File: config.mk
export PLATFORM = asap7
export DESIGN_NAME = one_unit_acc
export DESIGN_NICKNAME = d
export VERILOG_FILES = /design/src/rtl/fastica_pkg.sv /design/src/rtl/one_unit_acc_lane.sv /design/src/rtl/one_unit_acc.sv
export SDC_FILE = /design/constraint.sdc
export NUM_CORES = 2
export LEC_CHECK = 0
export ABC_AREA = 1
export BUFFER_PORTS_ARGS = -buffer_cell BUFx2_ASAP7_75t_R
export CORE_ASPECT_RATIO = 0.7
export CORE_MARGIN = 2
export CORE_UTILIZATION = 55
export CORNER = BC
export DETAILED_ROUTE_END_ITERATION = 8
export HOLD_SLACK_MARGIN = 6.0
export PLACE_DENSITY = 0.76
export SYNTH_ARGS = -nofsm -noshare
export SYNTH_HDL_FRONTEND = slang
export SYNTH_SLANG_ARGS = --single-unit
File: constraint.sdc
# times in ps, capacitances in fF
create_clock -name clk_acc -period 470 [get_ports clk_acc]
set_clock_uncertainty 15 [all_clocks]
set_input_delay 70.5 -clock clk_acc [delete_from_list [all_inputs] [get_ports clk_acc]]
set_output_delay 70.5 -clock clk_acc [all_outputs]
set_load 2 [all_outputs]
File: src/rtl/fastica_pkg.sv
// Shared FastICA datapath constants, lane indexing helpers and the
// accumulate/update stage state encoding.
package fastica_pkg;

  localparam int unsigned DATA_W = 26;
  localparam int unsigned FRAC_W = 13;
  localparam int unsigned ROWS   = 4;
  localparam int unsigned COLS   = 4;
  localparam int unsigned LANES  = ROWS * COLS;

  typedef enum logic [1:0] {
    IDLE  = 2'd0,
    ACCUM = 2'd1,
    FINAL = 2'd2,
    DONE  = 2'd3
  } acc_state_e;

  function automatic int unsigned lane_idx(input int unsigned row, input int unsigned col);
    return row * COLS + col;
  endfunction

endpackage

File: src/rtl/one_unit_acc_lane.sv
// One lane of the one-unit update: sample accumulator, mean minus 3*w, fit().
// Build option ONE_UNIT_ACC_SAT_EN selects saturation instead of wrap in fit().
module one_unit_acc_lane #(
  parameter int unsigned DATA_W       = 26,
  parameter int unsigned LOG2_SAMPLES = 10
) (
  input  logic                     clk_i,
  input  logic                     rst_n_i,
  input  logic                     clr_i,
  input  logic                     acc_en_i,
  input  logic                     fin_en_i,
  input  logic signed [DATA_W-1:0] prod_i,
  input  logic signed [DATA_W-1:0] w_i,
  output logic        [DATA_W-1:0] w_new_o
);

  localparam int unsigned ACC_W = DATA_W + LOG2_SAMPLES + 2;

  logic signed [ACC_W-1:0]  acc_q, acc_d;
  logic signed [ACC_W-1:0]  mean, w_ext, w3, diff;
  logic        [DATA_W-1:0] w_new_q, w_new_d;

  always_comb begin
    acc_d = acc_q;
    if (clr_i)         acc_d = '0;
    else if (acc_en_i) acc_d = acc_q + ACC_W'(prod_i);
  end

  // Mean uses an arithmetic shift, so negative sums floor toward -inf.
  always_comb begin
    mean  = acc_q >>> LOG2_SAMPLES;
    w_ext = ACC_W'(w_i);
    w3    = (w_ext <<< 1) + w_ext;
    diff  = mean - w3;
  end

`ifdef ONE_UNIT_ACC_SAT_EN
  localparam logic signed [ACC_W-1:0] MAX_V = {{(ACC_W-DATA_W+1){1'b0}}, {(DATA_W-1){1'b1}}};
  localparam logic signed [ACC_W-1:0] MIN_V = {{(ACC_W-DATA_W+1){1'b1}}, {(DATA_W-1){1'b0}}};

  always_comb begin
    w_new_d = w_new_q;
    if (fin_en_i) begin
      if (diff > MAX_V)      w_new_d = MAX_V[DATA_W-1:0];
      else if (diff < MIN_V) w_new_d = MIN_V[DATA_W-1:0];
      else                   w_new_d = DATA_W'(diff);
    end
  end
`else
  always_comb begin
    w_new_d = w_new_q;
    if (fin_en_i) w_new_d = DATA_W'(diff);
  end
`endif

  always_ff @(posedge clk_i or negedge rst_n_i) begin
    if (!rst_n_i) begin
      acc_q   <= '0;
      w_new_q <= '0;
    end else begin
      acc_q   <= acc_d;
      w_new_q <= w_new_d;
    end
  end

  assign w_new_o = w_new_q;

endmodule

File: src/rtl/one_unit_acc.sv
// Accumulates per-sample one-unit products and forms w_new = E{z*g(w^T z)} - 3*w.
// Build option ONE_UNIT_ACC_SAT_EN: saturate lane results instead of wrapping.
module one_unit_acc #(
  parameter int unsigned DATA_W       = fastica_pkg::DATA_W,
  parameter int unsigned FRAC_W       = fastica_pkg::FRAC_W,
  parameter int unsigned LANES        = fastica_pkg::LANES,
  parameter int unsigned LOG2_SAMPLES = 10
) (
  input  logic                    clk_acc,
  input  logic                    rst_acc_n,
  input  logic                    start,
  input  logic                    in_valid,
  input  logic [LANES*DATA_W-1:0] prod,
  input  logic [LANES*DATA_W-1:0] w_cur,
  output logic                    busy,
  output logic [LOG2_SAMPLES-1:0] sample_cnt,
  output logic                    out_valid,
  input  logic                    out_ready,
  output logic [LANES*DATA_W-1:0] w_new
);

  import fastica_pkg::*;

  if (FRAC_W >= DATA_W || LOG2_SAMPLES < 1) begin : g_param_check
    $error("one_unit_acc: need FRAC_W < DATA_W and LOG2_SAMPLES >= 1");
  end

  acc_state_e              state_q, state_d;
  logic [LOG2_SAMPLES-1:0] cnt_q, cnt_d;
  logic                    clr, acc_en, fin_en;

  // start overrides every state, and a sample arriving alongside it is dropped.
  always_comb begin
    state_d = state_q;
    cnt_d   = cnt_q;
    clr     = 1'b0;
    acc_en  = 1'b0;
    fin_en  = 1'b0;
    if (start) begin
      state_d = ACCUM;
      cnt_d   = '0;
      clr     = 1'b1;
    end else begin
      case (state_q)
        IDLE: ;
        ACCUM: begin
          if (in_valid) begin
            acc_en = 1'b1;
            cnt_d  = cnt_q + 1'b1;
            if (cnt_q == '1) state_d = FINAL;
          end
        end
        FINAL: begin
          fin_en  = 1'b1;
          state_d = DONE;
        end
        DONE: begin
          if (out_ready) state_d = IDLE;
        end
        default: state_d = IDLE;
      endcase
    end
  end

  always_ff @(posedge clk_acc or negedge rst_acc_n) begin
    if (!rst_acc_n) begin
      state_q <= IDLE;
      cnt_q   <= '0;
    end else begin
      state_q <= state_d;
      cnt_q   <= cnt_d;
    end
  end

  assign busy       = (state_q == ACCUM) || (state_q == FINAL);
  assign out_valid  = (state_q == DONE);
  assign sample_cnt = cnt_q;

  for (genvar k = 0; k < LANES; k++) begin : g_lane
    one_unit_acc_lane #(
      .DATA_W      (DATA_W),
      .LOG2_SAMPLES(LOG2_SAMPLES)
    ) u_lane (
      .clk_i   (clk_acc),
      .rst_n_i (rst_acc_n),
      .clr_i   (clr),
      .acc_en_i(acc_en),
      .fin_en_i(fin_en),
      .prod_i  (prod[k*DATA_W +: DATA_W]),
      .w_i     (w_cur[k*DATA_W +: DATA_W]),
      .w_new_o (w_new[k*DATA_W +: DATA_W])
    );
  end

endmodule

File: asap7_excerpts/config.mk
# From asap7/config.mk (excerpt)
# The design's config.mk overrides what is set with ?=.
export DONT_USE_CELLS          = *x1p*_ASAP7* *xp*_ASAP7*
export DONT_USE_CELLS          += SDF* ICG*
export IO_PLACER_H             ?= M4
export IO_PLACER_V             ?= M5
export PLACE_DENSITY ?= 0.60
export MIN_ROUTING_LAYER       ?= M2
export MIN_CLK_ROUTING_LAYER   ?= M4
export MAX_ROUTING_LAYER       ?= M7
File: asap7_excerpts/tech.lef
# From asap7/lef/asap7_tech_1x_201209.lef (excerpt)
LAYER M1
  TYPE ROUTING ;
  DIRECTION VERTICAL ;
  PITCH 0.036 ;
  WIDTH 0.018 ;
END M1
LAYER M2
  TYPE ROUTING ;
  DIRECTION HORIZONTAL ;
  WIDTH 0.018 ;
  PITCH 0.045 0.036 ;
END M2
LAYER M3
  TYPE ROUTING ;
  DIRECTION VERTICAL ;
  PITCH 0.036 ;
  WIDTH 0.018 ;
END M3
LAYER M4
  TYPE ROUTING ;
  DIRECTION HORIZONTAL ;
  PITCH 0.048 ;
  WIDTH 0.024 ;
END M4
LAYER M5
  TYPE ROUTING ;
  DIRECTION VERTICAL ;
  PITCH 0.048 ;
  WIDTH 0.024 ;
END M5
LAYER M6
  TYPE ROUTING ;
  DIRECTION HORIZONTAL ;
  PITCH 0.064 ;
  WIDTH 0.032 ;
END M6
LAYER M7
  TYPE ROUTING ;
  DIRECTION VERTICAL ;
  PITCH 0.064 ;
  WIDTH 0.032 ;
  TYPE ROUTING ;
  DIRECTION VERTICAL ;
END M7
# From asap7/lef/asap7sc7p5t_28_R_1x_220121a.lef (excerpt)
SITE asap7sc7p5t
  CLASS CORE ;
  SIZE 0.054 BY 0.270 ;
END asap7sc7p5t
File: asap7_excerpts/setRC.tcl
# From asap7/setRC.tcl (excerpt)
# Resistance in kohm and capacitance in fF, per um of wire. Final timing uses extracted values instead.
set_layer_rc -layer M2 -resistance 4.62311E-02 -capacitance 1.84542E-01
set_layer_rc -layer M3 -resistance 3.63251E-02 -capacitance 1.53955E-01
set_layer_rc -layer M4 -resistance 2.03083E-02 -capacitance 1.89434E-01
set_layer_rc -layer M5 -resistance 1.93005E-02 -capacitance 1.71593E-01
set_layer_rc -layer M6 -resistance 1.18619E-02 -capacitance 1.76146E-01
set_layer_rc -layer M7 -resistance 1.25311E-02 -capacitance 1.47030E-01
set_wire_rc -signal -resistance 3.23151E-02 -capacitance 1.73323E-01
set_wire_rc -clock -resistance 5.13971E-02 -capacitance 1.44549E-01
File: asap7_excerpts/cells.lib
/* An excerpt, not the whole library; the values are those that the flow read. Cells: for some kinds
   of gate, the type with the most total area after synthesis. It also covers part of the worst
   setup path after layout. Delay tables are given for some arcs of that path. Further tables are
   examples, with their first few index points only. All files have the units and conditions of the
   first. Other cells, attributes and tables are omitted. */
/* asap7/lib/NLDM/asap7sc7p5t_INVBUF_RVT_FF_nldm_220122.lib.gz */
library (asap7sc7p5t_INVBUF_RVT_FF_nldm_211120) {
  delay_model : table_lookup;
  capacitive_load_unit (1,ff);
  leakage_power_unit : "1pW";
  time_unit : "1ps";
  voltage_unit : "1V";
  nom_temperature : 0;
  nom_voltage : 0.77;
  operating_conditions (PVT_0P77V_0C) {
    process : 1;
    temperature : 0;
    voltage : 0.77;
  }
  lu_table_template (delay_template_7x7_x1) {
    variable_1 : input_net_transition;
    variable_2 : total_output_net_capacitance;
  }
  cell (BUFx3_ASAP7_75t_R) {
    area : 0.08748;
    pin (Y) {
      direction : output;
      function : "A";
      timing () {
        related_pin : "A";
        timing_sense : positive_unate;
        timing_type : combinational;
        cell_fall (delay_template_7x7_x1) {
          index_1 ("5, 10, 20, 40, 80, 160, 320");
          index_2 ("1.44, 2.88, 5.76, 11.52, 23.04, 46.08, 92.16");
          values ( \
            "12.1753, 13.7857, 16.5021, 21.2998, 30.376, 48.2728, 83.9723", \
            "13.7892, 15.4008, 18.1104, 22.91, 31.9999, 49.9048, 85.5989", \
            "16.8735, 18.4813, 21.196, 26.0084, 35.091, 52.977, 88.6855", \
            "21.4569, 23.1935, 26.0286, 30.9357, 40.0614, 57.9568, 93.6266", \
            "27.9178, 29.7985, 32.795, 37.8172, 47.0131, 64.9496, 100.498", \
            "36.7644, 38.8452, 42.1467, 47.4446, 56.6964, 74.5096, 110.114", \
            "49.6091, 51.953, 55.6697, 61.3955, 71.0156, 88.8578, 124.479" \
          );
        }
      }
    }
    pin (A) {
      direction : input;
      capacitance : 0.693513;
    }
  }
}
/* asap7/lib/NLDM/asap7sc7p5t_OA_RVT_FF_nldm_211120.lib.gz */
library (asap7sc7p5t_OA_RVT_FF_nldm_211120) {
  cell (OAI21x1_ASAP7_75t_R) {
    area : 0.11664;
    leakage_power () {
      value : 91.5746;
    }
    pin (Y) {
      direction : output;
      function : "(!A1 * !A2) + (!B)";
    }
    pin (A1) {
      direction : input;
      capacitance : 1.23921;
    }
    pin (A2) {
      direction : input;
      capacitance : 1.07892;
    }
    pin (B) {
      direction : input;
      capacitance : 1.37889;
    }
  }
}
/* asap7/lib/NLDM/asap7sc7p5t_SIMPLE_RVT_FF_nldm_211120.lib.gz */
library (asap7sc7p5t_SIMPLE_RVT_FF_nldm_250407) {
  lu_table_template (delay_template_7x7) {
    variable_1 : input_net_transition;
    variable_2 : total_output_net_capacitance;
  }
  cell (AND3x1_ASAP7_75t_R) {
    area : 0.08748;
    pin (Y) {
      direction : output;
      function : "(A * B * C)";
      timing () {
        related_pin : "A";
        timing_sense : positive_unate;
        timing_type : combinational;
        cell_fall (delay_template_7x7) {
          index_1 ("5, 10, 20, 40, 80, 160, 320");
          index_2 ("0.72, 1.44, 2.88, 5.76, 11.52, 23.04, 46.08");
          values ( \
            "10.2643, 12.181, 15.6693, 22.3972, 35.7342, 62.3396, 115.561", \
            "11.8677, 13.7837, 17.2888, 24.019, 37.3569, 63.9926, 117.178", \
            "14.2767, 16.2625, 19.8274, 26.5819, 39.934, 66.5519, 119.776", \
            "17.5378, 19.602, 23.245, 30.0465, 43.4388, 70.0801, 123.268", \
            "21.8646, 24.0818, 27.8221, 34.6348, 48.0665, 74.7831, 128.002", \
            "27.556, 30.0225, 34.002, 40.9646, 54.3476, 81.0568, 134.278", \
            "34.7785, 37.6748, 42.1804, 49.4959, 62.9972, 89.7097, 142.949" \
          );
        }
      }
    }
    pin (A) {
      direction : input;
      capacitance : 0.653322;
    }
    pin (B) {
      direction : input;
      capacitance : 0.612447;
    }
    pin (C) {
      direction : input;
      capacitance : 0.645417;
    }
  }
  cell (NAND2x1_ASAP7_75t_R) {
    area : 0.08748;
    cell_leakage_power : 73.0228;
    leakage_power () {
      value : 73.0228;
    }
    pin (Y) {
      direction : output;
      function : "(!A) + (!B)";
    }
    pin (A) {
      direction : input;
      capacitance : 1.07898;
    }
    pin (B) {
      direction : input;
      capacitance : 1.08055;
    }
  }
  cell (NOR2x1_ASAP7_75t_R) {
    area : 0.08748;
    cell_leakage_power : 45.8729;
    leakage_power () {
      value : 45.8729;
    }
    pin (Y) {
      direction : output;
      function : "(!A * !B)";
    }
    pin (A) {
      direction : input;
      capacitance : 1.08944;
    }
    pin (B) {
      direction : input;
      capacitance : 1.10419;
    }
  }
}
/* asap7/lib/NLDM/asap7sc7p5t_SEQ_RVT_FF_nldm_220123.lib */
library (asap7sc7p5t_SEQ_RVT_FF_nldm_220123) {
  power_lut_template (passive_power_template_7x1) {
    variable_1 : input_transition_time;
  }
  cell (DFFASRHQNx1_ASAP7_75t_R) {
    area : 0.37908;
    leakage_power () {
      value : 190.671;
    }
    pin (QN) {
      direction : output;
      function : "IQN";
    }
    pin (CLK) {
      direction : input;
      capacitance : 0.503152;
      internal_power () {
        when : "(!D * !RESETN * !SETN * !QN)";
        rise_power (passive_power_template_7x1) {
          index_1 ("5, 10");
          values ( \
            "0.3345, 0.32966" \
          );
        }
      }
    }
    pin (D) {
      direction : input;
      capacitance : 0.623429;
    }
    pin (RESETN) {
      direction : input;
      capacitance : 0.802909;
    }
    pin (SETN) {
      direction : input;
      capacitance : 1.16446;
    }
    ff (IQN,IQNN) {
      clear : "!SETN";
      clocked_on : "CLK";
      next_state : "!D";
      preset : "!RESETN";
    }
  }
}
# == Use of the excerpt's cells after synthesis ==
# synth_cells_by_type
cell,n,area_um2
DFFASRHQNx1,1004,380.596
OAI21x1,1480,172.627
NOR2x1,1578,138.043
NAND2x1,1537,134.457
AND3x1,147,12.860
BUFx3,23,2.012
other types (37),9989,943.224
total,15758,1783.819

# == Cell delays on the worst setup path of the routed design ==
# Extracted parasitics: loads include the wires, and delays are computed at the effective capacitance, not at the whole load.
# layout_path_start
path_type,register -> register
launch_clk_at_ps,85.7
# layout_path_arcs
cell,pins,edge_in_out,input_wire_delay_ps,in_slew_ps,load_cap_fF,cell_delay_ps,t_out_ps
DFFASRHQNx1,CLK to QN,rise to rise,0.0,16.4,5.84,59.3,145.0
INVx2,A to Y,rise to fall,0.4,45.1,5.03,17.3,162.8
AND3x1,A to Y,fall to fall,0.2,23.4,1.52,16.9,180.0
BUFx6f,A to Y,fall to fall,0.2,10.7,25.53,18.0,198.1
NOR2x2,B to Y,fall to rise,0.6,27.3,25.59,40.4,239.1
INVx6,A to Y,rise to fall,5.4,87.3,94.84,50.4,294.9
BUFx3,A to Y,fall to fall,26.3,134.6,27.69,48.2,369.4
OAI22x1,B2 to Y,fall to rise,17.8,78.0,0.85,23.3,410.6
BUFx2,A to Y,rise to rise,0.1,28.1,0.88,17.7,428.4
# layout_path_end
arrival_time_ps,428.4
required_time_ps,525.8
setup_slack_ps,97.4

==> impl_metrics.ini <==
[power]
leakage_nw = 1250
ir_drop_uv = 6270
powerDensity_nw_per_um2 = 14100
p_total_w = 0.0285

[setup_path]
path_class = flip-flop to flip-flop
crit_buf_inv = 5
r2r_cells = 8
critical_path.max_fanout = 63
start_kind = flip-flop
cp_cell_sequence = INVx2, AND3x1, BUFx6f, NOR2x2, INVx6, BUFx3, OAI22x1, BUFx2
critPathMaxStageDelay_ps = 59
cp_slowest_cell = DFFASRHQNx1
required_ps = 526
r2r_slack_ps = 97
worstSetupEndpointType = flip-flop
worstSetupPathDepth = 8
critPathArrivalTime_ps = 428
critical-path-top-delay-family = buffers and inverters

[clocking]
clockBufferDepth = 3
postCtsResizedCells = 0
cts_setup_buffers = 0
clkTransAtPathRegs_ps = 20
cts_tree = done
cts_hold_buf = 889
cts-root-buf = BUFx16f
cts_sinks = 1004
cts_max_level = 2
insertion_delay_ps = 91
cts_inserted_buffers = 57

[synthesis]
synth_area_um2 = 1780
synth_largest_area_cell = DFFASRHQNx1
netlist-cell-type-count = 43
synth_ff_type = DFFASRHQNx1
synth.top_cell.area_share = 0.213
yosys_warnings = 1
async_reset_ff_frac = 1.00
avgSynthCellArea_um2 = 0.113
synthTopCellsByArea = DFFASRHQNx1 21%, OAI21x1 9.7%, NOR2x1 7.7%
synth_cells = 15800
synth-seq-cells = 1004
yosysSeqAreaShare = 0.213

[global_route]
grt_pass1_vias = 127000
grt_max_degree = 81
gr-max-usage-layer = M2
gr-total-overflow = 0
grtUsageTotal = 0.160
grt_pass1_wl_um = 74900
use_m2 = 0.387
grt_use_m4 = 0.0650
use_m3 = 0.290

[floorplanning]
core_um2 = 3210
ioPinCount = 1265
die_x_um = 72.1
start_util = 0.555
rows = 175
dieArea_um2 = 3720
dieHeight_um = 51.6

[place]
hpwl_um = 43200
portBuffers = 1264
globalplace.congestion = 0.654
place_area_um2 = 1930

[sta]
period_share = 0.793
maxSlewViolCount = 0
worst_slew_pin_slew_ps = 275
fin_crit_ps = 373
hold_viol_final = 0
setup_viol = 0
setup-tns-final_ps = 0
rsz0062_at_grt = no
relSlewSlack = 0.142
fmax_ghz = 2.68

[final_layout]
fin_area_um2 = 2030
fillers = 17600
layout-drive-gt1-share = 0.314
seqCellArea_um2 = 381
mostFrequentLayoutCell = INVx1
num_antenna_cells = 0
final_cell_mix = 2976 x INVx1, 2156 x BUFx2, 1577 x NOR2x1
multi_input_area_um2 = 1250
finalNetCount = 20100
areaGrowthSynthToFinish_pct = 13.6

[flow_run]
maxCapViolCount = 0

[drt]
vias_per_cell = 7.57
postRouteAntennaNets = 0
routed_wl_um = 51200
dr_total_vias = 147000
post_drt_wl_per_cell_um = 2.64
first_pass_iters = 4
first_iter_violations = 2929
drc = 0

[min_path]
hold_class = flip-flop to flip-flop
hold_depth = 1

[status]
status = finished, final reports clean
[power breakdown]
part	leakage [nW]	internal, W	switching, W
clock network	30.7	0.00179	0.00136
logic	1110	0.00872	0.0114
registers	109	0.00426	0.000978
total	1250	0.0148	0.0138
[path summary, 6_finish.rpt]
check,endpoint,from
setup / recovery,g_lane[1].u_lane.acc_q[15],state_q[0]
hold / removal,g_lane[9].u_lane.w_new_o[18],g_lane[9].u_lane.w_new_o[18]
setup reg to reg,g_lane[1].u_lane.acc_q[15],state_q[0]
hold reg to reg,g_lane[9].u_lane.w_new_o[18],g_lane[9].u_lane.w_new_o[18]
max in group asynchronous,g_lane[9].u_lane.w_new_o[22],rst_acc_n
min in group asynchronous,g_lane[6].u_lane.acc_q[24],rst_acc_n
[sequential cells by signal, summed over array words and instances (netlist names)]
signal	cells
state_q	2
g_lane.u_lane.w_new_o	416
g_lane.u_lane.acc_q	576
sample_cnt	10
[Yosys cell counts, types with 7 or more instances]
library cell	number
AOI22x1	23
XOR2x2	594
INVx2	57
OA21x2	347
INVx1	2978
BUFx3	23
AND3x1	147
NOR3x1	19
OAI22x1	153
OR4x1	14
OR2x2	292
AO22x1	9
BUFx2	219
AND2x2	1425
AOI221x1	7
FAx1	411
NAND2x2	7
OA211x2	22
AO32x1	166
NAND3x1	53
MAJx2	131
NOR2x1	1578
XNOR2x2	636
BUFx6f	20
AOI21x1	945
DFFASRHQNx1	1004
AOI211x1	8
OAI21x1	1480
XNOR2x1	19
AO21x1	1396
NOR2x2	11
NAND2x1	1537
[per-stage QoR]
step	hold slack, ps	utilization	setup WS (ps)	std cells
after floorplan	21.9	-	132	16800
after global placement	22.8	0.600	98.4	18400
after detailed placement	23.1	0.600	96.1	18400
after CTS	6.02	0.631	92.8	19400
after global routing	13.2	0.631	88.9	19400
final	23.2	0.631	97.4	19400
[kinds of logic after synthesis]
| group | synth area share |
|---|---|
| AO/OA/AOI/OAI | 0.276 |
| XOR/XNOR | 0.113 |
| adder cells (fa/ha/maj) | 0.0567 |
| buffers and inverters | 0.0871 |
| flip-flops | 0.213 |
| other | 0.0000245 |
| AND/OR/NAND/NOR | 0.254 |
[final cells by class]
type,instances,share of cell area
timing repair buffer,2298,0.0852
clock inverter,36,0.00243
tie,1004,0.0217
inverter,3036,0.0660
tap,527,0.00758
multi-input combinational,11500,0.616
sequential,1004,0.188
clock buffer,72,0.0133
[layer usage]
| metal | wire length [µm] | vias to the layer above |
|---|---|---|
| M2 | 17600 | 79700 |
| M4 | 8880 | 1479 |
| M5 | 2740 | 30 |
| M1 | - | 53900 |
| M6 | 17 | 4 |
| M7 | 0 | - |
| M3 | 22000 | 11900 |
No activity file was read; power rests on OpenSTA's default activity.
